File: config.mk
export PLATFORM = ihp-sg13g2
export DESIGN_NAME = wb_trace_buffer
export DESIGN_NICKNAME = d
export VERILOG_FILES = /design/src/rtl/wb_trace_buffer.sv
export SDC_FILE = /design/constraint.sdc
export NUM_CORES = 1
export LEC_CHECK = 0
export BUFFER_PORTS_ARGS = -buffer_cell sg13g2_buf_4
export CORE_UTILIZATION = 35
export CTS_BUF_LIST = sg13g2_buf_4 sg13g2_buf_8
export DETAILED_ROUTE_END_ITERATION = 10
export GPL_TIMING_DRIVEN = 0
export PLACE_DENSITY = 0.52
export RECOVER_POWER = 50
export SETUP_SLACK_MARGIN = 0.3
export SYNTH_ARGS = -nofsm -noshare
export SYNTH_HDL_FRONTEND = slang
export SYNTH_SLANG_ARGS = --single-unit
File: constraint.sdc
create_clock -name clk -period 5 [get_ports clk]
set_input_delay 0.5 -clock clk [delete_from_list [all_inputs] [get_ports clk]]
set_output_delay 0.5 -clock clk [all_outputs]
set_load 0.02 [all_outputs]
File: src/rtl/wb_trace_buffer.sv
// rtl/wb_trace_buffer.sv - circular capture buffer for register-file writeback events
module wb_trace_buffer #(
    parameter int DATA_W    = 32,
    parameter int ADDR_W    = 32,
    parameter int REG_W     = 5,
    parameter int DEPTH     = 16,
    parameter int POST_TRIG = 8,
    parameter int SEQ_W     = 16
) (
    input  logic                     clk,
    input  logic                     reset,
    input  logic                     wb_valid,
    input  logic [REG_W-1:0]         wb_rd,
    input  logic [DATA_W-1:0]        wb_data,
    input  logic [ADDR_W-1:0]        wb_pc,
    input  logic                     arm,
    input  logic                     mode_wrap,
    input  logic                     skip_x0,
    input  logic                     trig_en,
    input  logic [ADDR_W-1:0]        trig_pc,
    output logic                     out_valid,
    input  logic                     out_ready,
    output logic [ADDR_W-1:0]        out_pc,
    output logic [REG_W-1:0]         out_rd,
    output logic [DATA_W-1:0]        out_data,
    output logic [SEQ_W-1:0]         out_seq,
    output logic [1:0]               state,
    output logic [$clog2(DEPTH):0]   count,
    output logic [15:0]              dropped,
    output logic                     done
);

    localparam int PTR_W = $clog2(DEPTH);
    localparam int CNT_W = PTR_W + 1;

    typedef enum logic [1:0] {
        ST_IDLE   = 2'b00,
        ST_ARMED  = 2'b01,
        ST_POST   = 2'b10,
        ST_FROZEN = 2'b11
    } state_t;

    state_t              r_state;
    state_t              w_state_nxt;
    logic [PTR_W-1:0]    r_post_ctr;
    logic [PTR_W-1:0]    w_post_ctr_nxt;

    logic [PTR_W-1:0]    r_wr_ptr;
    logic [PTR_W-1:0]    r_rd_ptr;
    logic [CNT_W-1:0]    r_count;
    logic [15:0]         r_dropped;
    logic [SEQ_W-1:0]    r_seq_ctr;

    logic [ADDR_W-1:0]   r_mem_pc   [DEPTH];
    logic [REG_W-1:0]    r_mem_rd   [DEPTH];
    logic [DATA_W-1:0]   r_mem_data [DEPTH];
    logic [SEQ_W-1:0]    r_mem_seq  [DEPTH];

    logic w_capturing;
    logic w_qual;
    logic w_trig_hit;
    logic w_full;
    logic w_pop;
    logic w_store;
    logic w_overwrite;
    logic w_write;
    logic w_drop;

    // An arm cycle flushes the buffer, so any event in that same cycle is not captured
    assign w_capturing = (r_state == ST_ARMED) || (r_state == ST_POST);
    assign w_qual      = wb_valid && w_capturing && !arm && !(skip_x0 && (wb_rd == '0));
    assign w_trig_hit  = trig_en && (wb_pc == trig_pc);
    assign w_full      = (r_count == CNT_W'(DEPTH));
    assign w_pop       = out_valid && out_ready;
    // A push into a full buffer is only clean when the head leaves in the same cycle
    assign w_store     = w_qual && (!w_full || w_pop);
    assign w_overwrite = w_qual && w_full && !w_pop && mode_wrap;
    assign w_write     = w_store || w_overwrite;
    assign w_drop      = w_qual && w_full && !w_pop;

    // State and post-trigger counter register
    always_ff @(posedge clk or negedge reset) begin
        if (!reset) begin
            r_state    <= ST_IDLE;
            r_post_ctr <= '0;
        end else begin
            r_state    <= w_state_nxt;
            r_post_ctr <= w_post_ctr_nxt;
        end
    end

    // Next-state logic: arm wins, trigger opens the post window, last window event freezes
    always_comb begin
        w_state_nxt    = r_state;
        w_post_ctr_nxt = r_post_ctr;
        if (arm) begin
            w_state_nxt    = ST_ARMED;
            w_post_ctr_nxt = '0;
        end else begin
            case (r_state)
                ST_ARMED: begin
                    if (w_qual && w_trig_hit) begin
                        if (POST_TRIG == 0) begin
                            w_state_nxt = ST_FROZEN;
                        end else begin
                            w_state_nxt    = ST_POST;
                            w_post_ctr_nxt = PTR_W'(POST_TRIG);
                        end
                    end
                end
                ST_POST: begin
                    if (w_qual) begin
                        w_post_ctr_nxt = r_post_ctr - 1'b1;
                        if (r_post_ctr == PTR_W'(1)) begin
                            w_state_nxt = ST_FROZEN;
                        end
                    end
                end
                default: begin
                end
            endcase
        end
    end

    // Pointers, occupancy, sequence counter and saturating loss counter
    always_ff @(posedge clk or negedge reset) begin
        if (!reset) begin
            r_wr_ptr  <= '0;
            r_rd_ptr  <= '0;
            r_count   <= '0;
            r_dropped <= '0;
            r_seq_ctr <= '0;
        end else if (arm) begin
            r_wr_ptr  <= '0;
            r_rd_ptr  <= '0;
            r_count   <= '0;
            r_dropped <= '0;
            r_seq_ctr <= '0;
        end else begin
            if (w_write) begin
                r_wr_ptr <= r_wr_ptr + 1'b1;
            end
            // Overwriting the oldest entry pushes the head forward as if it had been popped
            if (w_pop || w_overwrite) begin
                r_rd_ptr <= r_rd_ptr + 1'b1;
            end
            if (w_store && !w_pop) begin
                r_count <= r_count + 1'b1;
            end else if (!w_store && w_pop) begin
                r_count <= r_count - 1'b1;
            end
            if (w_drop && (r_dropped != 16'hFFFF)) begin
                r_dropped <= r_dropped + 1'b1;
            end
            if (w_qual) begin
                r_seq_ctr <= r_seq_ctr + 1'b1;
            end
        end
    end

    // Entry storage; contents need no reset because reads are masked while empty
    always_ff @(posedge clk) begin
        if (w_write) begin
            r_mem_pc[r_wr_ptr]   <= wb_pc;
            r_mem_rd[r_wr_ptr]   <= wb_rd;
            r_mem_data[r_wr_ptr] <= wb_data;
            r_mem_seq[r_wr_ptr]  <= r_seq_ctr;
        end
    end

    assign out_valid = (r_count != '0);
    assign out_pc    = out_valid ? r_mem_pc[r_rd_ptr]   : '0;
    assign out_rd    = out_valid ? r_mem_rd[r_rd_ptr]   : '0;
    assign out_data  = out_valid ? r_mem_data[r_rd_ptr] : '0;
    assign out_seq   = out_valid ? r_mem_seq[r_rd_ptr]  : '0;
    assign state     = r_state;
    assign count     = r_count;
    assign dropped   = r_dropped;
    assign done      = (r_state == ST_FROZEN);

endmodule

==> impl_results.rst, run 1 <==
.. list-table::
   :header-rows: 1

   * - Metric
     - Value
   * - Leading cell type in the layout, fill and taps excluded
     - mux2_1
   * - Detailed Place HPWL
     - approximately 250000 um
   * - Number of clock sinks
     - 1411
   * - Final weighted congestion in routability-driven placement
     - 0.479
   * - Global-route wire length before repair
     - between 400000 and 500000 um
   * - Highest-count cells in the layout ignoring fill and taps
     - mux2_1, dfrbpq_1, tiehi, buf_1, mux4_1
   * - Number of global-route vias before repair
     - 42907
   * - Die area
     - 0.386 mm^2
   * - Ports
     - 219
   * - Worst setup skew after layout
     - 0.0296 ns
   * - Cell area after placement
     - 0.135 mm^2
   * - Fraction of power consumed by the clock network
     - 24.8%
   * - Sequential power share
     - roughly three fifths
   * - Worst r2r src
     - count[2]
   * - Worst R2R End
     - r_mem_pc[0][5]
   * - Internal power contribution
     - roughly 0.021 W
   * - Clock transition at the registers of the reported paths
     - 0.04 ns
   * - Setup repair bufs after CTS
     - 0
   * - Result of the run
     - finished, violations left
   * - Hold-critical path depth
     - 2
   * - RSZ-0062 raised after global routing
     - false
   * - Post-Synthesis Mean Instance Area
     - 28.6 um^2
   * - Worst hold start
     - wb_rd[3]
   * - Number of remaining DRC errors
     - 0
   * - Number of levels the H-tree was split into
     - 5
   * - Worst setup EP type
     - output pin
   * - Sw Share
     - 19.9%
   * - Reg2Reg Depth
     - 15
   * - Residual antenna-violating net count after detailed routing
     - 0
   * - Fraction of layout instances using a drive strength above 1
     - 6.82%
   * - Hold endpoint
     - r_mem_rd[14][3]
   * - Overall Global Routing Usage
     - 10.5%
   * - Number of well taps
     - 0
   * - Synthesized cell area
     - around 0.12 mm^2
   * - CP Max Fanout
     - 8
   * - Post-route cell area
     - between 0.1 and 0.15 mm^2
   * - TritonCTS clock tree
     - done
   * - Sequential share of the synthesized area
     - 57.4%
   * - Ranking of synthesized cells by area
     - dfrbpq_1, mux2_1, mux4_1, buf_8, buf_1
   * - Inserted Clock Buffers
     - 226
   * - DRC violation total after the first TritonRoute iteration
     - slightly below 2000
   * - Site row count
     - about 150
   * - Antenna violations before repair
     - 12
   * - Metal4 routed wirelength
     - 7330 um
   * - Worst slew pin tran
     - approximately 0.93 ns
   * - Maximum vdd ir drop
     - 4210 uV
   * - Cell count after synthesis
     - 4212
   * - Die height
     - 622 um
   * - Slew Viols, Final
     - 0
   * - Net switching power
     - 0.00535 W
   * - Launching element type of the critical path
     - register
   * - Clock buffer depth
     - 4
   * - Final-report hold violation count
     - 0
   * - Number of synthesized register bits
     - approximately 1400
   * - Remaining global-route overflow
     - 0
   * - Pleak
     - ~13000 nW
   * - Number of setup violations in the final report
     - 0
   * - Final layout net count
     - between 6000 and 7000
   * - Count of vias placed by the detailed router
     - 39567
   * - Post-layout min period
     - approximately 4.4 ns
   * - Overall die width
     - between 600 and 700 um
   * - Final wirelength
     - ~320000 um
   * - Area of the core region
     - between 0.3 and 0.4 mm^2
   * - Max-Slew Margin vs Limit
     - around 63%
   * - Final cell count without fillers
     - 6339
   * - Critical path data arrival time
     - 3.94 ns
   * - Number of max-cap violations
     - 0
   * - # resized after CTS
     - 0
   * - Total of buffers placed on input and output ports
     - approximately 150
   * - Yosys Warn Count
     - 1
   * - Number of placed instances, taps included
     - a little over 6000
   * - Total Metal3 wirelength after detailed routing
     - about 150000 um
   * - Highest clock rate
     - 0.225 GHz
   * - Logic pwr share
     - between 10% and 20%
   * - Share of the clock period used by the worst path after layout
     - approximately nine tenths
   * - Violated checks
     - fanout limit
   * - Worst-skew pair later-pin latency
     - 0.52 ns
   * - Share of the synthesized area in the top cell type
     - between 50% and 60%
   * - Max-fanout violation count
     - 1
   * - Fill cell total of the finished layout
     - 19718
   * - Total power per unit cell area
     - between 150 and 200 mW/mm^2
   * - Slack of the worst reg-to-reg path
     - 1.27 ns
   * - Total of hold buffers inserted after clock tree synthesis
     - 0
   * - Worst min-delay path class
     - in -> reg
   * - Detailed Routing Iterations Pass 1
     - 4
   * - Crit path required time
     - 4.50 ns
   * - Routed Metal2 length
     - between 150000 and 200000 um
   * - Initial Util
     - 35.3%
   * - Routed wire per std cell
     - 50.7 um
   * - Maximum number of pins on one net before global-route repair
     - 17
   * - Syn-to-layout area delta
     - 15.5%
   * - Final-layout setup total negative slack
     - 0 ns
   * - Root buffer cell
     - buf_8
   * - Classification of the worst setup path
     - reg -> out
   * - Via-to-Cell Ratio
     - between 6 and 7
   * - Library cell with the largest summed area after synthesis
     - dfrbpq_1
   * - Count of different cell masters after synthesis
     - 35
==> how the worst max path moves through the flow <==
| stage | from | end | cells past startpoint |
|---|---|---|---|
| 2_1_floorplan | r_rd_ptr[2] | out_data[22] | 6 |
| 3_3_place_gp | r_rd_ptr[2] | out_rd[2] | 8 |
| 3_5_place_dp | r_rd_ptr[1] | out_rd[0] | 9 |
| 4_1_cts | r_rd_ptr[1] | out_rd[0] | 9 |
| 5_1_grt | r_rd_ptr[1] | out_rd[0] | 9 |
| 6_report | r_rd_ptr[1] | out_rd[0] | 9 |
==> cells by family after synthesis <==
| logic type | Yosys count | synth area share [%] |
|---|---|---|
| and+or+nand+nor | 328 | 2.48 |
| xor gates and xnor gates | 67 | 0.807 |
| muxes | 1806 | 33.5 |
| other | 1 | 0.00603 |
| AOI/OAI and AO/OA | 88 | 0.783 |
| buffers and inverters | 511 | 5.09 |
| DFF | 1411 | 57.4 |
==> cell type report <==
cell class	instances	area, um^2	area share [%]
diodes	2	10.9	0.00783
flip-flops and latches	1411	69100	49.7
inverters	13	70.8	0.0509
multi-input cells	2289	45200	32.5
clock buffers	241	5680	4.09
plain buffers	498	4490	3.22
clock inverters	3	20.0	0.0143
repair buffers	522	4670	3.36
tie cells	1360	9870	7.10
==> cells in the mapped netlist (all sizes together) <==
master,instances
inv,13
mux2,1429
a21oi,18
nor2,66
and3,10
nor4,19
or2,2
nor2b,8
nand2b,28
and2,76
a21o,2
or4,3
xor2,45
buf,498
mux4,377
xnor2,22
nand2,40
and4,3
a22oi,25
nor3,22
nand3,24
o21ai,26
or3,3
dfrbpq,1411
a221oi,17
nand4,24
tiehi,1
==> routing by layer <==
metal / vias up / part of all wire (%) / GRT usage (%)
Metal5: - / 0.17 / 0.0802
Metal4: 21 / 2.3 / 0.381
Metal3: 575 / 48 / 18.4
Metal2: 19056 / 49 / 23.6
Metal1: 19915 / - / -
==> flip-flops by register name, summed over array words and instances (netlist names) <==
register / count
r_mem_seq: 256
r_rd_ptr: 4
r_seq_ctr: 16
count: 5
r_mem_pc: 512
r_wr_ptr: 4
state: 2
r_mem_rd: 80
r_post_ctr: 4
dropped: 16
r_mem_data: 512
==> critical path, cell delays in order (launching register included) <==
cell	delay (ns)
dfrbpq_1	0.17
buf_1	0.28
buf_1	0.57
buf_1	0.30
buf_1	0.43
buf_1	0.32
buf_1	0.51
a21oi_1	0.11
nor3_1	0.46
buf_4	0.25
==> power groups by stage <==
stage	registers [W]	logic, W	clock network [W]
3_3_place_gp	0.0164	0.00389	0
4_1_cts	0.0162	0.00409	0.00665
5_1_grt	0.0162	0.00431	0.00709
3_5_place_dp	0.0164	0.00407	0
6_report	0.0162	0.00398	0.00664
2_1_floorplan	0.0163	0.00234	0
==> metrics by stage <==
| step | power (W) | worst slack [ns] | util (%) | hold slack (ns) |
|---|---|---|---|---|
| finish | 0.0268 | 0.564 | 40.8 | 0.272 |
| global placement | 0.0203 | 1.67 | 38.8 | 0.308 |
| floorplan | 0.0186 | 3.13 | - | 0.299 |
| CTS | 0.0270 | 0.422 | 41.3 | 0.159 |
| global route | 0.0276 | 0.139 | 40.8 | 0.146 |
| detailed placement | 0.0204 | 1.11 | 39.6 | 0.309 |
No activity file was read; power rests on OpenSTA's default activity.
==> run 2, diff against run 1 <==
Settings changed: CORE_UTILIZATION 35 to 55, PLACE_DENSITY 0.52 to 0.76.
==> run 2 against run 1 <==
Against the previous run:
- the run still ends with fanout limit unresolved
- clock skew shrank 0.011 ns
- sequential power is essentially flat
- clock-buffer cell count is the same
- wire length shrank 13%
- power shrank 1.0%
- register-to-register slack gained 0.12 ns
- critical endpoint is now out_seq[10]
==> impl_results.rst, run 2 (synthesized netlist as in run 1, its figures left out) <==
.. list-table::
   :header-rows: 1

   * - Metric
     - Value
   * - Top flop regs
     - r_mem_data: 512 flops, r_mem_pc: 512 flops, r_mem_seq: 256 flops (unchanged)
   * - Total of hold buffers inserted after clock tree synthesis
     - 0 (unchanged)
   * - Ports
     - 219 (unchanged)
   * - Worst path top cell family by delay
     - buffers and inverters (unchanged)
   * - Worst r2r src
     - state[0] (was count[2])
   * - Die height
     - 503 um (was 622 um)
   * - Final weighted congestion in routability-driven placement
     - 0.498 (was 0.479)
   * - Root buffer cell
     - buf_8 (unchanged)
   * - Library cell contributing the largest single delay on the critical path
     - buf_1 (unchanged)
   * - DRC violation total after the first TritonRoute iteration
     - 2315 (was 1988)
   * - Number of global-route vias before repair
     - 42682 (was 42907)
   * - Detailed Routing Iterations Pass 1
     - 4 (unchanged)
   * - Metal4 routed wirelength
     - 11000 um (was 7330 um)
   * - Worst slew pin tran
     - 0.888 ns (was 0.932 ns)
   * - Crit path required time
     - 4.50 ns (about the same)
   * - Critical path data arrival time
     - 3.49 ns (was 3.94 ns)
   * - Highest cell delay on the worst timing path
     - 0.50 ns (was 0.57 ns)
   * - CP Max Fanout
     - 8 (unchanged)
   * - Slack of the worst reg-to-reg path
     - 1.39 ns (was 1.27 ns)
   * - Initial Util
     - 55.4% (was 35.3%)
   * - Number of remaining DRC errors
     - 0 (unchanged)
   * - Total Metal3 wirelength after detailed routing
     - 128000 um (was 155000 um)
   * - Remaining global-route overflow
     - 0 (unchanged)
   * - Max-Slew Margin vs Limit
     - 64.6% (was 62.8%)
   * - Antenna cell count
     - 0 (was 2)
   * - Highest-count cells in the layout ignoring fill and taps
     - mux2_1, dfrbpq_1, tiehi, buf_1, mux4_1 (unchanged)
   * - Routed wire per std cell
     - 44.3 um (was 50.7 um)
   * - Worst setup EP type
     - output pin (unchanged)
   * - Setup repair bufs after CTS
     - 0 (unchanged)
   * - Critical path cell sequence
     - buf_2, buf_1, buf_1, buf_1, buf_1, buf_1, a21oi_1, nor3_1, buf_4 (was buf_1, buf_1, buf_1, buf_1, buf_1, buf_1, a21oi_1, nor3_1, buf_4)
   * - Total of buffers placed on input and output ports
     - 147 (unchanged)
   * - Hold Slack
     - 0.290 ns (was 0.272 ns)
   * - Detailed Place HPWL
     - 218000 um (was 247000 um)
   * - Overall die width
     - 503 um (was 622 um)
   * - Reg2Reg Depth
     - 15 (unchanged)
   * - Number of setup violations in the final report
     - 0 (unchanged)
   * - Area of the core region
     - 0.217 mm^2 (was 0.341 mm^2)
   * - Number of well taps
     - 0 (unchanged)
   * - Worst hold start
     - wb_rd[1] (was wb_rd[3])
   * - Leading cell type in the layout, fill and taps excluded
     - mux2_1 (unchanged)
   * - Global-route wire length before repair
     - 390000 um (was 431000 um)
   * - Routed Metal2 length
     - 141000 um (was 159000 um)
   * - Residual antenna-violating net count after detailed routing
     - 0 (unchanged)
   * - Launching element type of the critical path
     - register (unchanged)
   * - Fraction of layout instances using a drive strength above 1
     - 6.91% (was 6.82%)
   * - Worst R2R End
     - r_mem_pc[14][28] (was r_mem_pc[0][5])
   * - Hold-critical path depth
     - 2 (unchanged)
   * - Final layout net count
     - 6432 (was 6430)
   * - Most common cell on crit path
     - buf_1 (unchanged)
   * - Site row count
     - 123 (was 154)
   * - Slew Viols, Final
     - 0 (unchanged)
   * - Worst setup skew after layout
     - 0.0191 ns (was 0.0296 ns)
   * - RSZ-0062 raised after global routing
     - false (unchanged)
   * - # resized after CTS
     - 0 (unchanged)
   * - Maximum vdd ir drop
     - 3040 uV (was 4210 uV)
   * - Result of the run
     - finished, violations left (unchanged)
   * - Critical path buffers and inverters
     - 7 (unchanged)
   * - Number of levels the H-tree was split into
     - 5 (unchanged)
   * - Total power per unit cell area
     - 191 mW/mm^2 (was 193 mW/mm^2)
   * - Syn-to-layout area delta
     - 15.6% (was 15.5%)
   * - Max-fanout violation count
     - 1 (unchanged)
   * - Worst-skew pair later-pin latency
     - 0.49 ns (was 0.52 ns)
   * - Overall Global Routing Usage
     - 14.1% (was 10.5%)
   * - TritonCTS clock tree
     - done (unchanged)
   * - Number of max-cap violations
     - 0 (unchanged)
   * - Die area
     - 0.253 mm^2 (was 0.386 mm^2)
   * - Crit path launch
     - r_rd_ptr[1] (unchanged)
   * - Final wirelength
     - 281000 um (was 322000 um)
   * - Final-report hold violation count
     - 0 (unchanged)
   * - Highest clock rate
     - 0.251 GHz (was 0.225 GHz)
   * - Clock buffer depth
     - 4 (unchanged)
   * - Inserted Clock Buffers
     - 226 (unchanged)
   * - Count of vias placed by the detailed router
     - 40294 (was 39567)
   * - Number of clock sinks
     - 1411 (unchanged)
   * - Pleak
     - 5810 nW (was 13500 nW)
   * - Clock transition at the registers of the reported paths
     - 0.04 ns (about the same)
   * - Classification of the worst setup path
     - reg -> out (unchanged)
   * - Worst min-delay path class
     - in -> reg (unchanged)
   * - Violated checks
     - fanout limit (unchanged)
   * - Share of the clock period used by the worst path after layout
     - 79.7% (was 88.7%)
   * - Antenna violations before repair
     - 4 (was 12)
   * - Maximum number of pins on one net before global-route repair
     - 17 (unchanged)
   * - Via-to-Cell Ratio
     - 6.36 (was 6.24)
   * - Post-layout min period
     - 3.99 ns (was 4.44 ns)
   * - Hold endpoint
     - r_mem_rd[15][1] (was r_mem_rd[14][3])
   * - Final-layout setup total negative slack
     - 0 ns (unchanged)
==> run 2: cell types whose count changed in the layout (fill, tap and decap cells not counted), sizes merged <==
cell	previous run	this run
antennanp	2	0
buf	1260	1261
dlygate4sd2	1	2
inv	16	15
==> run 2: worst max-delay path by stage <==
| stage | endpoint | slack, ns | cells past startpoint |
|---|---|---|---|
| 3_3_place_gp | out_pc[21] | 1.95 | 7 |
| 3_5_place_dp | r_mem_pc[1][2] | 1.47 | 15 |
| 5_1_grt | out_seq[10] | 0.76 | 9 |
| 4_1_cts | out_seq[10] | 0.94 | 9 |
| 6_report | out_seq[10] | 1.01 | 9 |
| 2_1_floorplan | out_data[22] | 3.13 | 6 |
==> run 2: area by class of cell <==
type	count	area, um^2
tie cells	1360	9870
multi-input cells	2289	45200
flip-flops and latches	1411	69100
repair buffers	524	4700
clock inverters	2	16.3
clock buffers	241	5680
fillers	9704	78200
plain buffers	498	4560
inverters	13	70.8
==> run 2: through the flow <==
| step | worst slack, ns | area, um^2 | cells | util, % | total power (W) |
|---|---|---|---|---|---|
| 2_1_floorplan | 3.13 | 130000 | 5571 | - | 0.0186 |
| 3_3_place_gp | 1.95 | 132000 | 5718 | 60.9 | 0.0200 |
| 3_5_place_dp | 1.47 | 135000 | 6094 | 62.2 | 0.0202 |
| 4_1_cts | 0.936 | 141000 | 6337 | 64.8 | 0.0265 |
| 5_1_grt | 0.764 | 139000 | 6338 | 64.0 | 0.0272 |
| 6_report | 1.01 | 139000 | 6338 | 64.0 | 0.0265 |
==> run 2: per-layer routing <==
layer   part of all wire (%)  global-route usage (%)  up-vias
Metal5                 0.026                       0        -
Metal1                     -                       -    19925
Metal3                    46                    23.5      957
Metal2                    50                    32.6    19402
Metal4                   3.9                   0.977       10
==> run 2: power breakdown <==
part,internal (W),total (W),switching (W)
Clock,0.00355,0.00649,0.00293
Sequential,0.0160,0.0162,0.000196
Combinational,0.00188,0.00384,0.00196
==> run 2: worst register-to-register path, stage delays in order (launching register included) <==
cell and delay [ns]:
dfrbpq_1 0.18, buf_1 0.13, nor2b_1 0.31, o21ai_1 0.09
dlygate4sd2_1 0.23, buf_1 0.17, nor4_1 0.48, and3_1 0.25
buf_1 0.12, nand3_1 0.12, buf_1 0.18, buf_1 0.20
buf_1 0.30, buf_8 0.17, buf_1 0.33, mux2_1 0.22
